**src/rtl/run_status_monitor.sv**
```systemverilog
// rtl/run_status_monitor.sv - run supervisor: write-window watch, cycle budget, sticky run status
module run_status_monitor #(
  parameter int unsigned NUM_PORTS   = 2,
  parameter int unsigned ADDR_WIDTH  = 32,
  parameter logic [ADDR_WIDTH-1:0] WIN_LO = ADDR_WIDTH'(32'h0020_0000),
  parameter logic [ADDR_WIDTH-1:0] WIN_HI = ADDR_WIDTH'(32'h0024_0000),
  parameter int unsigned CYCLE_WIDTH = 32,
  parameter bit          VIOL_FATAL  = 1'b0,
  localparam int unsigned PW = (NUM_PORTS > 1) ? $clog2(NUM_PORTS) : 1
) (
  input  logic                            clk_i,
  input  logic                            rst_ni,
  input  logic                            start_i,
  input  logic [CYCLE_WIDTH-1:0]          max_cycles_i,
  input  logic [NUM_PORTS-1:0]            wr_req_i,
  input  logic [NUM_PORTS-1:0]            wr_we_i,
  input  logic [NUM_PORTS*ADDR_WIDTH-1:0] wr_addr_i,
  input  logic                            tests_passed_i,
  input  logic                            tests_failed_i,
  input  logic                            exit_valid_i,
  input  logic [31:0]                     exit_value_i,
  output logic [2:0]                      status_o,
  output logic                            done_o,
  output logic [CYCLE_WIDTH-1:0]          cycle_cnt_o,
  output logic [31:0]                     exit_value_o,
  output logic [15:0]                     viol_cnt_o,
  output logic                            viol_valid_o,
  output logic [ADDR_WIDTH-1:0]           viol_addr_o,
  output logic [PW-1:0]                   viol_port_o
);

  typedef enum logic [2:0] {
    S_IDLE     = 3'd0,
    S_RUN      = 3'd1,
    S_PASS     = 3'd2,
    S_FAIL     = 3'd3,
    S_EXIT_OK  = 3'd4,
    S_EXIT_ERR = 3'd5,
    S_TIMEOUT  = 3'd6
  } state_t;

  state_t                  state_q, state_d;
  logic [CYCLE_WIDTH-1:0]  cycle_cnt_q;
  logic [31:0]             exit_value_q;
  logic [15:0]             viol_cnt_q, viol_cnt_next;
  logic                    viol_valid_q;
  logic [ADDR_WIDTH-1:0]   viol_addr_q, first_addr;
  logic [PW-1:0]           viol_port_q, first_port;
  logic [NUM_PORTS-1:0]    viol_vec;
  logic [16:0]             viol_sum;
  logic                    any_viol;
  logic                    timeout_hit;

  // Violation detect, popcount and lowest-index capture across all ports
  always_comb begin
    viol_vec   = '0;
    viol_sum   = {1'b0, viol_cnt_q};
    first_port = '0;
    first_addr = '0;
    for (int p = 0; p < NUM_PORTS; p++) begin
      viol_vec[p] = wr_req_i[p] & wr_we_i[p] &
                    ((wr_addr_i[p*ADDR_WIDTH +: ADDR_WIDTH] < WIN_LO) |
                     (wr_addr_i[p*ADDR_WIDTH +: ADDR_WIDTH] > WIN_HI));
      viol_sum    = viol_sum + 17'(viol_vec[p]);
    end
    for (int p = NUM_PORTS - 1; p >= 0; p--) begin
      if (viol_vec[p]) begin
        first_port = PW'(p);
        first_addr = wr_addr_i[p*ADDR_WIDTH +: ADDR_WIDTH];
      end
    end
    any_viol      = |viol_vec;
    viol_cnt_next = viol_sum[16] ? 16'hFFFF : viol_sum[15:0];
  end

  // Equality compare on purpose: lowering the budget mid-run never fires
  assign timeout_hit = (max_cycles_i != '0) &&
                       (cycle_cnt_q == max_cycles_i - CYCLE_WIDTH'(1));

  always_comb begin
    state_d = state_q;
    if (start_i) begin
      state_d = S_RUN;
    end else if (state_q == S_RUN) begin
      if (tests_failed_i || (VIOL_FATAL && any_viol)) state_d = S_FAIL;
      else if (tests_passed_i)                        state_d = S_PASS;
      else if (exit_valid_i)
        state_d = (exit_value_i == 32'd0) ? S_EXIT_OK : S_EXIT_ERR;
      else if (timeout_hit)                           state_d = S_TIMEOUT;
    end
  end

  always_ff @(posedge clk_i or negedge rst_ni) begin
    if (!rst_ni) begin
      state_q      <= S_IDLE;
      cycle_cnt_q  <= '0;
      exit_value_q <= '0;
      viol_cnt_q   <= '0;
      viol_valid_q <= 1'b0;
      viol_addr_q  <= '0;
      viol_port_q  <= '0;
    end else begin
      state_q <= state_d;
      if (start_i) begin
        cycle_cnt_q  <= '0;
        exit_value_q <= '0;
        viol_cnt_q   <= '0;
        viol_valid_q <= 1'b0;
        viol_addr_q  <= '0;
        viol_port_q  <= '0;
      end else if (state_q == S_RUN) begin
        // The ending edge leaves the counter showing the cycle the event arrived in
        if (state_d == S_RUN && cycle_cnt_q != '1)
          cycle_cnt_q <= cycle_cnt_q + CYCLE_WIDTH'(1);
        viol_cnt_q <= viol_cnt_next;
        if (any_viol && !viol_valid_q) begin
          viol_valid_q <= 1'b1;
          viol_addr_q  <= first_addr;
          viol_port_q  <= first_port;
        end
        if (state_d == S_EXIT_OK || state_d == S_EXIT_ERR)
          exit_value_q <= exit_value_i;
      end
    end
  end

  assign status_o     = state_q;
  assign done_o       = (state_q != S_IDLE) && (state_q != S_RUN);
  assign cycle_cnt_o  = cycle_cnt_q;
  assign exit_value_o = exit_value_q;
  assign viol_cnt_o   = viol_cnt_q;
  assign viol_valid_o = viol_valid_q;
  assign viol_addr_o  = viol_addr_q;
  assign viol_port_o  = viol_port_q;

endmodule

```
**config.mk**
```make
export PLATFORM = asap7
export DESIGN_NAME = run_status_monitor
export DESIGN_NICKNAME = d
export VERILOG_FILES = /design/src/rtl/run_status_monitor.sv
export SDC_FILE = /design/constraint.sdc
export NUM_CORES = 1
export LEC_CHECK = 0
export ABC_AREA = 1
export BUFFER_PORTS_ARGS = -buffer_cell BUFx2_ASAP7_75t_R
export CAP_MARGIN = 20
export CORE_UTILIZATION = 52
export CORNER = WC
export CTS_BUF_LIST = BUFx4_ASAP7_75t_R
export CTS_CLUSTER_DIAMETER = 50
export DETAILED_ROUTE_END_ITERATION = 10
export GPL_TIMING_DRIVEN = 1
export PLACE_DENSITY = 0.84
export SYNTH_ARGS = -nofsm -noshare
export SYNTH_HDL_FRONTEND = slang
export SYNTH_SLANG_ARGS = --single-unit
```
**constraint.sdc**
```tcl
# times in ps, capacitances in fF
create_clock -name clk_i -period 870 [get_ports clk_i]
set_input_delay 261 -clock clk_i [delete_from_list [all_inputs] [get_ports clk_i]]
set_output_delay 261 -clock clk_i [all_outputs]
set_load 0.5 [all_outputs]
```
**asap7_excerpts/config.mk**
```make
# From asap7/config.mk (excerpt)
# The design's config.mk overrides what is set with ?=.
export DONT_USE_CELLS          = *x1p*_ASAP7* *xp*_ASAP7*
export DONT_USE_CELLS          += SDF* ICG*
export MIN_ROUTING_LAYER       ?= M2
export MIN_CLK_ROUTING_LAYER   ?= M4
export MAX_ROUTING_LAYER       ?= M7
```
**asap7_excerpts/tech.lef**
```lef
# From asap7/lef/asap7_tech_1x_201209.lef (excerpt)
LAYER M2
  TYPE ROUTING ;
  DIRECTION HORIZONTAL ;
  WIDTH 0.018 ;
  PITCH 0.045 0.036 ;
END M2
LAYER M3
  TYPE ROUTING ;
  DIRECTION VERTICAL ;
  PITCH 0.036 ;
  WIDTH 0.018 ;
END M3
LAYER M4
  TYPE ROUTING ;
  DIRECTION HORIZONTAL ;
  PITCH 0.048 ;
  WIDTH 0.024 ;
END M4
LAYER M5
  TYPE ROUTING ;
  DIRECTION VERTICAL ;
  PITCH 0.048 ;
  WIDTH 0.024 ;
END M5
LAYER M6
  TYPE ROUTING ;
  DIRECTION HORIZONTAL ;
  PITCH 0.064 ;
  WIDTH 0.032 ;
END M6
LAYER M7
  TYPE ROUTING ;
  DIRECTION VERTICAL ;
  PITCH 0.064 ;
  WIDTH 0.032 ;
  TYPE ROUTING ;
  DIRECTION VERTICAL ;
END M7
# From asap7/lef/asap7sc7p5t_28_R_1x_220121a.lef (excerpt)
SITE asap7sc7p5t
  CLASS CORE ;
  SIZE 0.054 BY 0.270 ;
END asap7sc7p5t
```
**asap7_excerpts/setRC.tcl**
```tcl
# From asap7/setRC.tcl (excerpt)
# kohm/um and fF/um, for estimates until the routed wires are extracted.
set_layer_rc -layer M2 -resistance 4.62311E-02 -capacitance 1.84542E-01
set_layer_rc -layer M3 -resistance 3.63251E-02 -capacitance 1.53955E-01
set_layer_rc -layer M4 -resistance 2.03083E-02 -capacitance 1.89434E-01
set_layer_rc -layer M5 -resistance 1.93005E-02 -capacitance 1.71593E-01
set_layer_rc -layer M6 -resistance 1.18619E-02 -capacitance 1.76146E-01
set_layer_rc -layer M7 -resistance 1.25311E-02 -capacitance 1.47030E-01
set_wire_rc -signal -resistance 3.23151E-02 -capacitance 1.73323E-01
set_wire_rc -clock -resistance 5.13971E-02 -capacitance 1.44549E-01
```
**asap7_excerpts/cells.lib**
```liberty
/* Excerpt of the cell library that the flow read, with its values unchanged. Cells: for some kinds
   of gate, the type with the most instances after synthesis (run 1). It also covers part of the
   worst setup path after synthesis (run 1). Some of that path's arcs have their delay table, in
   full. Further tables are examples, with their first few index points only. Units and nominal
   conditions, the same in each file, are given once. Everything else is left out. */
/* asap7/lib/NLDM/asap7sc7p5t_INVBUF_RVT_SS_nldm_220122.lib.gz */
library (asap7sc7p5t_INVBUF_RVT_SS_nldm_211120) {
  delay_model : table_lookup;
  capacitive_load_unit (1,ff);
  leakage_power_unit : "1pW";
  time_unit : "1ps";
  voltage_unit : "1V";
  input_threshold_pct_fall : 50;
  input_threshold_pct_rise : 50;
  nom_temperature : 100;
  nom_voltage : 0.63;
  output_threshold_pct_fall : 50;
  output_threshold_pct_rise : 50;
  slew_lower_threshold_pct_fall : 10;
  slew_lower_threshold_pct_rise : 10;
  slew_upper_threshold_pct_fall : 90;
  slew_upper_threshold_pct_rise : 90;
  operating_conditions (PVT_0P63V_100C) {
    process : 1;
    temperature : 100;
    voltage : 0.63;
  }
  lu_table_template (delay_template_7x7_x1) {
    variable_1 : input_net_transition;
    variable_2 : total_output_net_capacitance;
  }
  cell (BUFx6f_ASAP7_75t_R) {
    area : 0.1458;
    pin (Y) {
      direction : output;
      function : "A";
      timing () {
        related_pin : "A";
        timing_sense : positive_unate;
        timing_type : combinational;
        cell_rise (delay_template_7x7_x1) {
          index_1 ("5, 10, 20, 40, 80, 160, 320");
          index_2 ("2.88, 5.76, 11.52, 23.04, 46.08, 92.16, 184.32");
          values ( \
            "20.5335, 24.3213, 31.0418, 43.7513, 68.6791, 118.332, 217.476", \
            "22.4354, 26.2877, 32.9521, 45.683, 70.6435, 120.283, 219.439", \
            "26.0903, 29.8465, 36.5101, 49.2132, 74.2049, 123.891, 223.056", \
            "32.6793, 36.4116, 43.1712, 55.8653, 80.8319, 130.511, 229.672", \
            "41.9632, 45.89, 52.7456, 65.4894, 90.5078, 140.126, 239.295", \
            "55.0518, 59.2984, 66.3618, 79.146, 104.113, 153.693, 252.871", \
            "72.2747, 77.3622, 84.9622, 97.9026, 122.668, 172.183, 271.924" \
          );
        }
      }
    }
    pin (A) {
      direction : input;
      capacitance : 1.11924;
      rise_capacitance : 1.11924;
      fall_capacitance : 1.11802;
    }
  }
  cell (INVx1_ASAP7_75t_R) {
    area : 0.04374;
    leakage_power () {
      value : 707.158;
    }
    pin (Y) {
      direction : output;
      function : "!A";
    }
    pin (A) {
      direction : input;
      capacitance : 0.578766;
      rise_capacitance : 0.578766;
      fall_capacitance : 0.578112;
    }
  }
}
/* asap7/lib/NLDM/asap7sc7p5t_SEQ_RVT_SS_nldm_220123.lib */
library (asap7sc7p5t_SEQ_RVT_SS_nldm_220123) {
  power_lut_template (passive_power_template_7x1) {
    variable_1 : input_transition_time;
  }
  cell (DFFASRHQNx1_ASAP7_75t_R) {
    area : 0.37908;
    leakage_power () {
      value : 4004.39;
    }
    pin (QN) {
      direction : output;
      function : "IQN";
    }
    pin (CLK) {
      direction : input;
      capacitance : 0.433982;
      rise_capacitance : 0.433982;
      fall_capacitance : 0.433396;
      internal_power () {
        when : "(!D * !RESETN * !SETN * !QN)";
        rise_power (passive_power_template_7x1) {
          index_1 ("5, 10");
          values ( \
            "0.212268, 0.210696" \
          );
        }
      }
    }
    pin (D) {
      direction : input;
      capacitance : 0.527811;
      rise_capacitance : 0.527811;
      fall_capacitance : 0.521693;
    }
    pin (RESETN) {
      direction : input;
      capacitance : 0.704025;
      rise_capacitance : 0.704025;
      fall_capacitance : 0.701066;
    }
    pin (SETN) {
      direction : input;
      capacitance : 1.02641;
      rise_capacitance : 1.02641;
      fall_capacitance : 1.0259;
    }
    ff (IQN,IQNN) {
      clear : "!SETN";
      clocked_on : "CLK";
      next_state : "!D";
      preset : "!RESETN";
    }
  }
}
/* asap7/lib/NLDM/asap7sc7p5t_SIMPLE_RVT_SS_nldm_211120.lib.gz */
library (asap7sc7p5t_SIMPLE_RVT_SS_nldm_211120) {
  lu_table_template (delay_template_7x7_x1) {
    variable_1 : input_net_transition;
    variable_2 : total_output_net_capacitance;
  }
  power_lut_template (power_template_7x7_x1) {
    variable_1 : input_transition_time;
    variable_2 : total_output_net_capacitance;
  }
  cell (NAND2x1_ASAP7_75t_R) {
    area : 0.08748;
    leakage_power () {
      value : 1019.9;
    }
    pin (Y) {
      direction : output;
      function : "(!A) + (!B)";
      timing () {
        related_pin : "A";
        timing_sense : negative_unate;
        timing_type : combinational;
        cell_rise (delay_template_7x7_x1) {
          index_1 ("5, 10, 20, 40, 80, 160, 320");
          index_2 ("0.72, 1.44, 2.88, 5.76, 11.52, 23.04, 46.08");
          values ( \
            "15.0962, 19.883, 29.2549, 47.7918, 84.6969, 158.391, 305.688", \
            "16.7544, 21.5823, 30.9931, 49.4975, 86.3887, 160.096, 307.408", \
            "20.3222, 25.1208, 34.5319, 53.1347, 90.0094, 163.691, 310.89", \
            "27.0473, 32.5429, 42.1174, 60.3528, 97.3364, 171.251, 318.23", \
            "36.5192, 44.0199, 56.3233, 75.6876, 112.783, 186.234, 333.076", \
            "49.6106, 59.9014, 76.6312, 102.907, 143.096, 216.843, 363.528", \
            "67.8863, 81.7722, 104.887, 140.586, 195.538, 278.349, 425.004" \
          );
        }
      }
      internal_power () {
        related_pin : "B";
        rise_power (power_template_7x7_x1) {
          index_1 ("5, 10");
          index_2 ("0.72, 1.44");
          values ( \
            "0.154834, 0.159677", \
            "0.148475, 0.154539" \
          );
        }
      }
    }
    pin (A) {
      direction : input;
      capacitance : 0.924899;
      rise_capacitance : 0.924899;
      fall_capacitance : 0.89242;
    }
    pin (B) {
      direction : input;
      capacitance : 0.924444;
      rise_capacitance : 0.924352;
      fall_capacitance : 0.924444;
    }
  }
  cell (NOR2x1_ASAP7_75t_R) {
    area : 0.08748;
    leakage_power () {
      value : 1352.53;
    }
    pin (Y) {
      direction : output;
      function : "(!A * !B)";
    }
    pin (A) {
      direction : input;
      capacitance : 0.940205;
      rise_capacitance : 0.913092;
      fall_capacitance : 0.940205;
    }
    pin (B) {
      direction : input;
      capacitance : 0.955654;
      rise_capacitance : 0.955654;
      fall_capacitance : 0.953931;
    }
  }
}
```
Yosys cells after proc, flatten, opt, wreduce, memory -nomap -nowiden. Index checks and enable logic that the tools add are counted.

$add $sub $neg: 4. Multipliers: 0. Divide/modulo/power cells: 0. $lt $le $gt $ge: 4. Equality and inequality tests: 7. Shifts and indexed selects: 0. Muxes and demuxes: 29. Bitwise operators: 6. Reductions and logical operators: 17.

Operators with widths (count): $mux W32 (11); $gt A32 B22 Y1 const B (2); $lt A32 B22 Y1 const B (2); $mux W16 (3); $add A32 B1 Y32 const B (1); $eq A32 B32 Y1 (1); $logic_not A32 Y1 (1); $ne A32 B32 Y1 const B (1); $reduce_bool A32 Y1 (1); $sub A32 B1 Y32 const B (1); $mux W3 (6); $add A16 B1 Y17 (1); $add A17 B1 Y17 (1); $mux W1 (9); $reduce_bool A2 Y1 (4); $eq A3 B1 Y1 const B (2); $eq A3 B3 Y1 const B (2); $reduce_and A2 Y1 (3); $and A1 B1 Y1 (4); $logic_and A1 B1 Y1 (4); $ne A3 B1 Y1 const B (1); $reduce_bool A3 Y1 (1); $or A1 B1 Y1 (2); $reduce_or A2 Y1 (1); 2 further kinds (2).

Bits in registers: 117. Latch bits: 0. RAM bits: 0. ROM bits: 0. Input bits: 138. Output and inout port bits: 118. Word-level logic and storage cells: 74. Memories kept: 0.

Depth between registers and ports, before layout. Gate-level depths: netlist (run 1).

Depth after elaboration: 14. Depth in mapped cells: 20.

Worst setup path before layout (run 1). OpenSTA, ideal clock, no wires.

Path kind: input-to-reg. Start: input port max_cycles_i[1]. End: register cycle_cnt_q[6], in the netlist cycle_cnt_o[6]. Arrival: 879.6 ps. Required time: 834.1 ps. Setup slack: -45.4 ps. Cell stages on the path: 20. Path buffers: 4. Path through: BUFx6f -> NOR2x2 -> NAND2x2 -> NOR2x2 -> BUFx12f -> NAND2x2 -> OAI21x1 -> NAND2x1 -> XOR2x2 -> NAND2x1 -> NOR3x2 -> NAND2x2 -> OAI21x1 -> AOI21x1 -> BUFx10 -> INVx6 -> OAI21x1 -> BUFx12f -> NAND2x2 -> NAND2x2.

Cells in the longest elaborated chain, start to end: 13. Elaborated cells between the ends (all ways): 14.

Ends and longest elaborated chain: from (decl) (RTL line 14) `input logic [CYCLE_WIDTH-1:0] max_cycles_i,`; $sub A32 B1 Y32 (RTL line 78) `(cycle_cnt_q == max_cycles_i - CYCLE_WIDTH'(1));`; $eq A32 B32 Y1 (RTL line 78); $logic_and A1 B1 Y1 * (RTL line 77) `assign timeout_hit = (max_cycles_i != '0) &&`; $mux W3 * (RTL line 89) `else if (timeout_hit) state_d = S_TIMEOUT;`; $mux W3 * (RTL line 87) `else if (exit_valid_i)`; $mux W3 * (RTL line 86) `else if (tests_passed_i) state_d = S_PASS;`; $mux W3 * (RTL line 85) `if (tests_failed_i || (VIOL_FATAL && any_viol)) state_d = S_FAIL;`; $mux W3 * (RTL line 84) `end else if (state_q == S_RUN) begin`; $mux W3 * (RTL line 82) `if (start_i) begin`; $eq A3 B1 Y1 * (RTL line 113) `if (state_d == S_RUN && cycle_cnt_q != '1)`; $logic_and A1 B1 Y1 * (RTL line 113); $reduce_bool A2 Y1 (no source line) *; $reduce_and A2 Y1 (no source line) *; to (signal assigned) (RTL line 114) `cycle_cnt_q <= cycle_cnt_q + CYCLE_WIDTH'(1);`; to (decl) (RTL line 43) `logic [CYCLE_WIDTH-1:0] cycle_cnt_q;`.

Every way passes the cells marked *; elsewhere a longest branch is shown, timed or not. A chain may end at the register's enable or synchronous reset.

Final worst setup path (run 1).
Start: input port max_cycles_i[3]. End: register exit_value_q[29], in the netlist exit_value_o[29].

Cells in the longest elaborated chain, start to end: 13. Elaborated cells between the ends (all ways): 15.

Ends and longest elaborated chain: $sub A32 B1 Y32 (RTL line 78); $eq A32 B32 Y1 (RTL line 78); $logic_and A1 B1 Y1 * (RTL line 77); $mux W3 * (RTL line 89); $mux W3 * (RTL line 87); $mux W3 * (RTL line 86); $mux W3 * (RTL line 85); $mux W3 * (RTL line 84); $mux W3 * (RTL line 82); $eq A3 B3 Y1 (RTL line 121) `if (state_d == S_EXIT_OK || state_d == S_EXIT_ERR)`; $logic_or A1 B1 Y1 * (RTL line 121); $reduce_bool A2 Y1 (no source line) *; $reduce_and A2 Y1 (no source line) *; to (signal assigned) (RTL line 122) `exit_value_q <= exit_value_i;`; to (decl) (RTL line 44) `logic [31:0] exit_value_q;`.

Marks and branches as above.

Use of the excerpt's cells after synthesis (run 1).
Cells by type: INVx1 (count 213, area 9.317 sq um); NAND2x1 (count 158, area 13.822 sq um); NOR2x1 (count 127, area 11.110 sq um); DFFASRHQNx1 (count 117, area 44.352 sq um); BUFx6f (count 4, area 0.583 sq um); other types (33) (count 530, area 63.715 sq um); total (count 1149, area 142.899 sq um).

Slew, load and delay along the worst setup path after synthesis (run 1). OpenSTA, ideal clock, no wires.

Path kind: input-to-reg. Input arrival: 261.0 ps.

Arc by arc: BUFx6f (pins A->Y, edge in and out rise->rise, input transition 0.0 ps, load capacitance 5.78 fF, cell delay 22.4 ps, output arrival 283.4 ps); NOR2x2 (pins A->Y, edge in and out rise->fall, input transition 19.9 ps, load capacitance 4.08 fF, cell delay 24.0 ps, output arrival 307.3 ps); NAND2x2 (pins A->Y, edge in and out fall->rise, input transition 28.9 ps, load capacitance 7.30 fF, cell delay 42.7 ps, output arrival 350.1 ps); NOR2x2 (pins A->Y, edge in and out rise->fall, input transition 63.8 ps, load capacitance 2.61 fF, cell delay 33.4 ps, output arrival 383.5 ps); BUFx12f (pins A->Y, edge in and out fall->fall, input transition 32.8 ps, load capacitance 11.96 fF, cell delay 37.2 ps, output arrival 420.7 ps); NAND2x2 (pins A->Y, edge in and out fall->rise, input transition 18.7 ps, load capacitance 1.83 fF, cell delay 21.0 ps, output arrival 441.7 ps); OAI21x1 (pins A2->Y, edge in and out rise->fall, input transition 28.9 ps, load capacitance 0.92 fF, cell delay 17.7 ps, output arrival 459.4 ps); NAND2x1 (pins B->Y, edge in and out fall->rise, input transition 19.3 ps, load capacitance 1.57 fF, cell delay 22.9 ps, output arrival 482.3 ps); XOR2x2 (pins A->Y, edge in and out rise->fall, input transition 33.3 ps, load capacitance 0.89 fF, cell delay 45.3 ps, output arrival 527.6 ps); NAND2x1 (pins A->Y, edge in and out fall->rise, input transition 16.4 ps, load capacitance 2.50 fF, cell delay 30.8 ps, output arrival 558.4 ps); NOR3x2 (pins A->Y, edge in and out rise->fall, input transition 46.3 ps, load capacitance 2.98 fF, cell delay 30.0 ps, output arrival 588.4 ps); NAND2x2 (pins B->Y, edge in and out fall->rise, input transition 35.0 ps, load capacitance 2.11 fF, cell delay 24.6 ps, output arrival 613.0 ps); OAI21x1 (pins A2->Y, edge in and out rise->fall, input transition 35.0 ps, load capacitance 1.77 fF, cell delay 23.2 ps, output arrival 636.2 ps); AOI21x1 (pins A2->Y, edge in and out fall->rise, input transition 28.9 ps, load capacitance 1.12 fF, cell delay 23.4 ps, output arrival 659.6 ps); BUFx10 (pins A->Y, edge in and out rise->rise, input transition 29.7 ps, load capacitance 12.50 fF, cell delay 42.3 ps, output arrival 701.9 ps); INVx6 (pins A->Y, edge in and out rise->fall, input transition 27.5 ps, load capacitance 5.60 fF, cell delay 16.1 ps, output arrival 718.0 ps); OAI21x1 (pins A1->Y, edge in and out fall->rise, input transition 16.2 ps, load capacitance 8.65 fF, cell delay 68.9 ps, output arrival 786.9 ps); BUFx12f (pins A->Y, edge in and out rise->rise, input transition 134.9 ps, load capacitance 19.11 fF, cell delay 60.0 ps, output arrival 846.9 ps); NAND2x2 (pins B->Y, edge in and out rise->fall, input transition 34.0 ps, load capacitance 1.91 fF, cell delay 18.1 ps, output arrival 865.0 ps); NAND2x2 (pins B->Y, edge in and out fall->rise, input transition 19.6 ps, load capacitance 0.53 fF, cell delay 14.5 ps, output arrival 879.6 ps).

Arrival: 879.6 ps. Required time: 834.1 ps. Setup slack: -45.4 ps.

==> results of run 1 <==
-- cell families after synthesis --
logic type | Yosys count | share of synthesized area [%]
AOI/OAI and AO/OA | 248 | 19.1
other | 1 | 0.0306
DFF | 117 | 31.0
adders and majority gates | 1 | 0.143
and+or+nand+nor | 458 | 33.5
xor gates and xnor gates | 57 | 6.40
buffers and inverters | 267 | 9.83
-- worst paths after layout --
check | from | end | slack, ps | cells after the start
hold reg to reg | viol_cnt_o[1]$_DFFE_PN0P_ | viol_cnt_o[1]$_DFFE_PN0P_ | 87 | 1
max in group asynchronous | rst_ni | viol_addr_o[15]$_DFFE_PN0P_ | 464 | 2
setup reg to reg | cycle_cnt_o[1]$_DFFE_PN0P_ | cycle_cnt_o[6]$_DFFE_PN0P_ | 132 | 16
setup / recovery | max_cycles_i[3] | exit_value_o[29]$_DFFE_PN0P_ | 68 | 17
min in group asynchronous | rst_ni | exit_value_o[17]$_DFFE_PN0P_ | 179 | 1
hold / removal | viol_cnt_o[1]$_DFFE_PN0P_ | viol_cnt_o[1]$_DFFE_PN0P_ | 87 | 1
-- placed cells by master, fill, tap and decap left out, drive strengths merged --
cell	Yosys	routed
BUF	47	403
INV	220	229
NAND2	188	188
NOR2	132	132
DFFASRHQN	117	117
TIEHI	1	117
OAI21	83	83
AO21	60	60
AOI21	45	45
NAND3	39	39
XOR2	37	37
AO32	33	33
AND3	27	27
XNOR2	20	20
NOR3	19	19
AND2	17	17
OA21	13	13
OR4	11	11
AND4	11	11
OR3	8	8
AO22	8	8
AND5	5	5
OAI22	5	5
OR5	1	1
OA211	1	1
FA	1	1
-- state kept, by name, indices dropped and copies added, names as in the netlist --
register	count
exit_value_o	32
status_o	3
viol_valid_o	1
viol_port_o	1
viol_cnt_o	16
viol_addr_o	32
cycle_cnt_o	32
-- per-layer routing --
| layer | GRT usage, % | vias to the layer above | wire length, um |
|---|---|---|---|
| M3 | 25.4 | 912 | 1700 |
| M7 | 0 | - | 0 |
| M6 | 0 | 0 | 0 |
| M5 | 2.86 | 2 | 104 |
| M1 | - | 4487 | - |
| M2 | 25.9 | 6162 | 1090 |
| M4 | 5.69 | 115 | 534 |
-- power by group --
group | internal, mW | leakage (nW) | switching (mW)
Sequential | 0.0860 | 224 | 0.00357
Clock | 0.0359 | 41.7 | 0.0449
Combinational | 0.0377 | 1650 | 0.0551
-- final cells by class --
| type | count | area, um2 | share of cell area (%) |
|---|---|---|---|
| Clock buffer | 21 | 2.14 | 1.19 |
| Clock inverter | 9 | 0.554 | 0.309 |
| Inverter | 220 | 9.80 | 5.46 |
| Multi-Input combinational cell | 764 | 84.9 | 47.3 |
| Sequential cell | 117 | 44.4 | 24.7 |
| Tap cell | 122 | 3.56 | 1.98 |
| Tie cell | 117 | 5.12 | 2.85 |
| Timing Repair Buffer | 382 | 29.0 | 16.2 |
-- worst max-delay path: cells and delay by family --
family,cells,cell delay (ps)
buffers and inverters,4,200
XOR/XNOR,1,50
AND/OR/NAND/NOR,8,243
AO/OA/AOI/OAI,4,96
-- stage by stage --
| stage | TNS [ps] | util [%] | setup slack, ps |
|---|---|---|---|
| after floorplan | -407 | - | -40.5 |
| after global placement | -1007 | 64.9 | -21.0 |
| after detailed placement | -1431 | 64.9 | -29.6 |
| after CTS | 0 | 65.9 | 83.2 |
| after global routing | 0 | 65.9 | 53.8 |
| final | 0 | 65.9 | 68.4 |
==> run metrics, run 1 <==
H-tree depth=4; Die Wd=18.6 um; die area=345 um2; post-DP HPWL=2.81 mm; VDD IR-drop max=0.691 mV; CP Capture Type=flip-flop; most frequent cell after synthesis=INVx1; outcome=complete, no violations; Hold Path Class=flip-flop to flip-flop; main area contributors after synthesis=DFFASRHQNx1 31%, NAND2x1 9.7%, NOR2x1 7.8%, OAI21x1 6.8%, INVx1 6.5%; CTS tree=done; Final Cell Area=179 um2; Synth warnings=1; GRT overflow=0; period utilisation layout=92.1%; P_leak=1910 nW; DRT Pass-1 Iters=4; Post-CTS Setup Inserts=0; drt first-iter violations=205; min Tclk post-route=802 ps; clock latency on the worst-skew pair=108 ps; Post-Place Cells=1722; Worst Path Required=943 ps; clock-pin transition on the worst setup and hold timing paths=32 ps; post-synth top area cell=DFFASRHQNx1; Mapped Cells=1149; Mapped Area=143 um2; Vias=11678; final-layout fill cell count=1434; post_cts resized=0; final wirelength=3.42 mm; largest net degree at the start of global routing=69; CTS buffer count=17; PortBufs=255; Placeable Area=272 um2; Worst setup SP type=primary input; unrepaired setup endpoints after global routing=false; max incr delay on CP=88 ps; worst path cell trace=BUFx2 > NOR2x1 > NAND2x2 > BUFx2 > NOR3x2 > NAND2x1 > XNOR2x2 > AOI21x1 > NAND2x2 > NOR3x2 > NAND2x2 > OAI21x1 > BUFx2 > AOI21x1 > BUFx5 > OAI21x1 > NAND2x1; Yosys cell types=38; Inserted Diodes=0; Die Height=18.6 um; vias in the first global route=11315; max-cap violation count=0; Most used DFF post-synth=DFFASRHQNx1; Sink Count=117; num rows=61; CP max-delay cell=BUFx5; Worst Skew=8.02 ps; Power Dens Cells=1480 nW/um2; final max-slew violation count=0; Synth async-reset ratio=100%; Placer Congestion=0.585; WS Path Type=primary input to flip-flop; CTS root buffer=BUFx4; Tot GR Track Use=12.2%; Yosys reg bits=117; Max FO, Critical Path=32; WP data arrival=874 ps; ANT nets after route=0; register area share after synthesis=31.0%; Avg Cell Area, Syn=0.124 um2; Initial Util=52.5%; DR WL/cell=1.95 um; Longest Clk Path Bufs=2; Placed Instance Area=177 um2; Worst-Margin Slew=279 ps; fmax=1250 MHz; slew margin rel.=12.7%; final cell count without fillers=1752; Final setup viols=0; DRC=0; area grow syn2layout=25.6%; post-synth top area share=31.0%; Via-to-Cell Ratio=6.67; hold buffers post-CTS=0; hold slack=87.0 ps; first-pass GRT wire length=5.48 mm; Synth top cells by count=213 x INVx1, 158 x NAND2x1, 127 x NOR2x1; I/O Pins=256; share of layout cells above drive strength 1=34.1%; nets@finish=1758; Design Power=0.265 mW; Hold Vio Cnt, Final=0
No activity file was read; power rests on OpenSTA's default activity.
==> run 2, diff against run 1 <==
- CORE_UTILIZATION: 52 -> 51
- CTS_BUF_LIST: BUFx4_ASAP7_75t_R -> default
- PLACE_DENSITY: 0.84 -> 0.83
- RECOVER_POWER: default -> 100
==> run metrics, run 2 (synthesized netlist as in run 1, its figures left out) <==
Final setup viols=0 (unchanged); M3 wire len=1.74 mm (+2.3%); Final Cell Area=180 um2 (about the same); final wirelength=3.49 mm (+2.0%); VDD IR-drop max=1.07 mV (+55%); H-tree depth=4 (unchanged); setup TNS=0 ps (unchanged); max incr delay on CP=64 ps (-24 ps); slew margin rel.=-60.5% (-73 points); final-layout fill cell count=1480 (+3.2%); WL M4=533 um (-0.19%); Post-CTS Setup Inserts=0 (unchanged); unrepaired setup endpoints after global routing=false; post-DP HPWL=2.82 mm (+0.26%); Inserted Diodes=0 (unchanged); CTS root buffer=BUFx4; outcome=finished, violations left; Sequential Area=44.4 um2 (unchanged); max-cap violation count=0 (unchanged); M2 WL=1.12 mm (+3.3%); Sink Count=117 (unchanged); FF-to-FF setup slack=112 ps (-20 ps); period utilisation layout=93.6% (+1.4 points); I/O Pins=256 (unchanged); Tot GR Track Use=12.1% (-0.11 points); PortBufs=255 (unchanged); Worst Path Required=951 ps (+8 ps); Via-to-Cell Ratio=6.71 (+0.70%); Top cell by count, worst path=NAND2x1; final cell count without fillers=1732 (-1.1%); Hold Vio Cnt, Final=0 (unchanged); Placer Congestion=0.591 (+0.99%); largest net degree at the start of global routing=72 (+4.3%); Hold Path Class=flip-flop to flip-flop; min Tclk post-route=814 ps (+12.4 ps); ANT nets after route=0 (unchanged); CP Capture Type=flip-flop; Buf+Inv Stages, Crit Path=3 (-1); Placeable Area=275 um2 (+0.98%); worst r2r path cells=16 (unchanged); Placed Instance Area=175 um2 (-1.0%); final max-slew violation count=120 (+120); num rows=61 (unchanged); reg2reg start=cycle_cnt_o[2]$_DFFE_PN0P_; WP data arrival=895 ps (+21 ps); Top Metal Used=M5; GRT overflow=0 (unchanged); FF-to-FF End=cycle_cnt_o[27]$_DFFE_PN0P_; hold buffers post-CTS=0 (unchanged); Worst Skew=7.56 ps (-0.454 ps); vias in the first global route=11171 (-1.3%); CTS tree=done; die area=351 um2 (+1.7%); DRT Pass-1 Iters=4 (unchanged); CP delay by family, top=simple AND/OR/NAND/NOR gates; Power Dens Cells=1840 nW/um2 (+25%); drt first-iter violations=214 (+4.4%); Worst-Margin Slew=514 ps (+234 ps); Initial Util=52.0% (-0.51 points); DRC=0 (unchanged); fmax=1230 MHz (-1.5%); DR WL/cell=2.02 um (+3.1%); area grow syn2layout=25.7% (about the same); critical path depth=19 (+2); Worst Setup EP=exit_value_o[2]$_DFFE_PN0P_; Vias=11625 (-0.45%); first-pass GRT wire length=5.48 mm (unchanged); Setup WS post-layout=56.0 ps (-12.4 ps); nets@finish=1736 (-1.3%); Post-Place Cells=1700 (-1.3%); clock latency on the worst-skew pair=123 ps (+15 ps); most common cell after layout, fill and taps aside=BUFx2; share of layout cells above drive strength 1=32.5% (-1.6 points); failing checks=slew limit; post_cts resized=0 (unchanged); CTS buffer count=17 (unchanged); Multi-input gate area=84.4 um2 (-0.69%); Crit. Startpoint=max_cycles_i[5]; most frequent cells in the layout=341 x BUFx2, 218 x INVx1, 162 x NAND2x1, 127 x NOR2x1; Longest Clk Path Bufs=2 (unchanged); Worst setup SP type=primary input; P_leak=1920 nW (+0.29%); worst path cell trace=BUFx2 > NOR2x1 > NAND2x1 > NOR2x2 > NAND2x1 > NOR2x1 > NAND2x1 > OAI21x1 > NOR2x1 > NAND2x1 > NOR3x2 > NAND2x1 > BUFx2 > NOR3x1 > OAI21x1 > AOI21x1 > BUFx6f > OAI21x1 > NAND2x1; Design Power=0.331 mW (+25%); Die Wd=18.7 um (+0.87%); Die Height=18.7 um (+0.87%); clock-pin transition on the worst setup and hold timing paths=21 ps (-10 ps); WS Path Type=primary input to flip-flop; dpl ws=-23.3 ps (+6.36 ps); CP max-delay cell=NAND2x1; Max FO, Critical Path=27 (-16%)
## run 2: changes by cell type in the layout (fill, tap and decap cells not counted), sizes merged
cell  previous run  this run
BUF            403       384
INV            229       228
## run 2: power by group
| part | switching [mW] | internal, mW |
|---|---|---|
| clock network | 0.0549 | 0.0923 |
| registers | 0.00345 | 0.0864 |
| logic | 0.0550 | 0.0368 |
## run 2: final cells by class
class,count,share of cell area [%]
multi-input cells,764,47.0
flip-flops and latches,117,24.7
repair buffers,360,15.1
inverters,220,5.41
tie cells,117,2.85
clock buffers,24,2.65
well taps,122,1.98
clock inverters,8,0.382
## run 2: metal layers
| metal | up-vias | global-route usage [%] |
|---|---|---|
| M1 | 4443 | - |
| M3 | 876 | 25.3 |
| M6 | 0 | 0 |
| M5 | 0 | 2.45 |
| M4 | 125 | 5.87 |
| M7 | - | 0 |
| M2 | 6181 | 25.6 |
## run 2: worst min-delay path by stage
| stage | cells after the start | slack (ps) | end | startpoint |
|---|---|---|---|---|
| floorplan | 1 | 80 | viol_cnt_o[1]$_DFFE_PN0P_ | viol_cnt_o[1]$_DFFE_PN0P_ |
| global placement | 1 | 85 | viol_cnt_o[1]$_DFFE_PN0P_ | viol_cnt_o[1]$_DFFE_PN0P_ |
| detailed placement | 1 | 83 | viol_cnt_o[1]$_DFFE_PN0P_ | viol_cnt_o[1]$_DFFE_PN0P_ |
| CTS | 1 | 85 | viol_cnt_o[1]$_DFFE_PN0P_ | viol_cnt_o[1]$_DFFE_PN0P_ |
| global route | 1 | 87 | viol_cnt_o[1]$_DFFE_PN0P_ | viol_cnt_o[1]$_DFFE_PN0P_ |
| finish | 1 | 85 | viol_cnt_o[1]$_DFFE_PN0P_ | viol_cnt_o[1]$_DFFE_PN0P_ |
## run 2: worst reg2reg max path: stages (launching register included)
cell and delay [ps]:
DFFASRHQNx1 120, INVx1 65, NAND3x1 39, NOR2x1 33, AND3x1 56, NAND2x1 31
NOR2x1 37, AND3x1 58, AND3x4 49, NAND2x1 19, AND2x2 37, INVx1 18
AOI21x1 19, AOI21x1 29, BUFx2 62, NAND2x1 31, NAND2x2 23
## run 2: through the flow
step,util [%],hold WS (ps)
5_1_grt,65.4,86.6
6_report,65.4,84.7
3_5_place_dp,63.7,82.8
2_1_floorplan,-,79.8
4_1_cts,65.7,84.8
3_3_place_gp,63.7,84.7
==> run 3, diff against run 2 <==
- CELL_PAD_IN_SITES_DETAIL_PLACEMENT: default -> 2
- CELL_PAD_IN_SITES_GLOBAL_PLACEMENT: default -> 2
- CORE_UTILIZATION: 51 -> 32
- SKIP_CTS_REPAIR_TIMING: default -> 1
- SLEW_MARGIN: default -> 10
==> run metrics, run 3 (synthesized netlist as in run 1, its figures left out) <==
outcome=finished, violations left; failing checks=slew limit; nets@finish=1740 (+0.23%); CP delay by family, top=simple AND/OR/NAND/NOR gates; Crit. Startpoint=max_cycles_i[5]; WP data arrival=899 ps (+4 ps); Top cell by count, worst path=NAND2x1; Post-Place Cells=1735 (+2.1%); Worst Path Required=953 ps (+2 ps); Final Util=41.3% (-24 points); final wirelength=4.27 mm (+22%); fmax=1230 MHz (-0.21%); WS Path Type=primary input to flip-flop; slew margin rel.=-5.73% (+55 points); min Tclk post-route=816 ps (+1.74 ps); CTS tree=done; post-DP HPWL=3.48 mm (+23%); period utilisation layout=93.8% (+0.20 points); first-pass GRT wire length=6.57 mm (+20%); Sink Count=117 (unchanged); Power Dens Cells=1820 nW/um2 (-1.1%); Via-to-Cell Ratio=6.66 (-0.80%); Vias=11772 (+1.3%); final-layout fill cell count=2943 (+99%); Worst setup SP type=primary input; worst path cell trace=BUFx2 > NOR2x1 > NAND2x1 > NOR2x2 > NAND2x1 > NOR2x1 > NAND2x1 > OAI21x1 > NOR2x1 > NAND2x1 > NOR3x2 > NAND2x2 > OAI21x1 > AOI21x1 > AOI21x1 > BUFx2 > NAND2x1 > NAND2x2; area grow syn2layout=26.6%; critical path depth=18 (-1); Final setup viols=0 (unchanged); ANT nets after route=0 (unchanged); vias in the first global route=11984 (+7.3%); GRT overflow=0 (unchanged); Final Cell Area=181 um2 (+0.72%); Inserted Diodes=0 (unchanged); largest net degree at the start of global routing=74 (+2.8%); hold slack=84.4 ps (-0.286 ps); CP max-delay cell=NAND2x1; Placeable Area=438 um2 (+59%); Worst-Margin Slew=338 ps (-175 ps); reg2reg start=cycle_cnt_o[2]$_DFFE_PN0P_; die area=535 um2 (+52%); Tot GR Track Use=9.72% (-2.4 points); Setup WS post-layout=54.2 ps (-1.74 ps); Max FO, Critical Path=7 (-74%); Longest Clk Path Bufs=2 (unchanged); max-cap violation count=0 (unchanged); Worst Skew=8.80 ps (+1.24 ps); setup TNS=0 ps (unchanged); FF-to-FF End=cycle_cnt_o[28]$_DFFE_PN0P_; CTS buffer count=17 (unchanged); DRC=0 (unchanged); num rows=77 (+26%); DRT Pass-1 Iters=4 (unchanged); I/O Pins=256 (unchanged); H-tree depth=4 (unchanged); clock latency on the worst-skew pair=126 ps (+3 ps); Design Power=0.329 mW (-0.39%); Placed Instance Area=176 um2 (+0.58%); worst r2r path cells=16 (unchanged); Initial Util=32.6% (-19 points); DR WL/cell=2.41 um (+20%); most common cell after layout, fill and taps aside=BUFx2; share of layout cells above drive strength 1=32.9% (+0.42 points); PortBufs=255 (unchanged); Placer Congestion=0.568 (-3.8%); Die Height=23.1 um (+23%); max incr delay on CP=70 ps (+6 ps); Hold Path Class=flip-flop to flip-flop; Die Wd=23.1 um (+23%); unrepaired setup endpoints after global routing=false; final max-slew violation count=93 (-23%); P_leak=1910 nW (-0.28%); CP Capture Type=flip-flop; Hold Vio Cnt, Final=0 (unchanged); FF-to-FF setup slack=103 ps (-9 ps); drt first-iter violations=176 (-18%); most frequent cells in the layout=346 x BUFx2, 218 x INVx1, 158 x NAND2x1, 127 x NOR2x1; Buf+Inv Stages, Crit Path=2 (-1); final cell count without fillers=1768 (+2.1%); CTS root buffer=BUFx4; dpl ws=-36.3 ps (-13.0 ps); clock-pin transition on the worst setup and hold timing paths=23 ps (+2 ps); VDD IR-drop max=0.866 mV (-19%); Worst Setup EP=cycle_cnt_o[28]$_DFFE_PN0P_
[run 3: cell types whose count changed in the layout (fill, tap and decap cells not counted)]
| cell | before | now |
|---|---|---|
| BUFx10 | 22 | 20 |
| INVx5 | 0 | 1 |
| AND3x4 | 2 | 3 |
| BUFx5 | 4 | 5 |
| AND3x2 | 1 | 0 |
| NAND2x2 | 26 | 30 |
| INVx6 | 2 | 1 |
| BUFx6f | 7 | 5 |
| BUFx8 | 1 | 2 |
| BUFx2 | 341 | 346 |
| INVx4 | 4 | 5 |
| NAND2x1 | 162 | 158 |
[run 3: worst min-delay path by stage]
stage | startpoint | slack [ps] | endpoint | cells after the start
floorplan | viol_cnt_o[1]$_DFFE_PN0P_ | 80 | viol_cnt_o[1]$_DFFE_PN0P_ | 1
global placement | viol_cnt_o[1]$_DFFE_PN0P_ | 83 | viol_cnt_o[1]$_DFFE_PN0P_ | 1
detailed placement | viol_cnt_o[1]$_DFFE_PN0P_ | 84 | viol_cnt_o[1]$_DFFE_PN0P_ | 1
CTS | viol_cnt_o[1]$_DFFE_PN0P_ | 85 | viol_cnt_o[1]$_DFFE_PN0P_ | 1
global route | viol_cnt_o[1]$_DFFE_PN0P_ | 89 | viol_cnt_o[1]$_DFFE_PN0P_ | 1
finish | viol_cnt_o[1]$_DFFE_PN0P_ | 84 | viol_cnt_o[1]$_DFFE_PN0P_ | 1
[run 3: layer usage]
layer / up-vias / GRT usage, % / wire (um)
M1: 4452 / - / -
M2: 6552 / 20.1 / 1550
M3: 627 / 20.6 / 2170
M4: 141 / 3.90 / 403
M5: 0 / 2.59 / 138
M6: 0 / 0 / 0
M7: - / 0 / 0
[run 3: layout make-up]
cell class / instances / area (um2) / area share (%)
Clock buffer: 23 / 4.53 / 2.51
Clock inverter: 9 / 0.758 / 0.419
Inverter: 220 / 9.71 / 5.37
Multi-Input combinational cell: 764 / 84.7 / 46.8
Sequential cell: 117 / 44.4 / 24.5
Tap cell: 154 / 4.49 / 2.48
Tie cell: 117 / 5.12 / 2.83
Timing Repair Buffer: 364 / 27.3 / 15.1
[run 3: report_power, final]
part           total, mW  leakage, nW  switching (mW)  internal [mW]
logic             0.0949         1580          0.0562         0.0372
registers         0.0900          224         0.00346         0.0863
clock network      0.144          105          0.0562         0.0882
total              0.329         1910           0.116          0.212
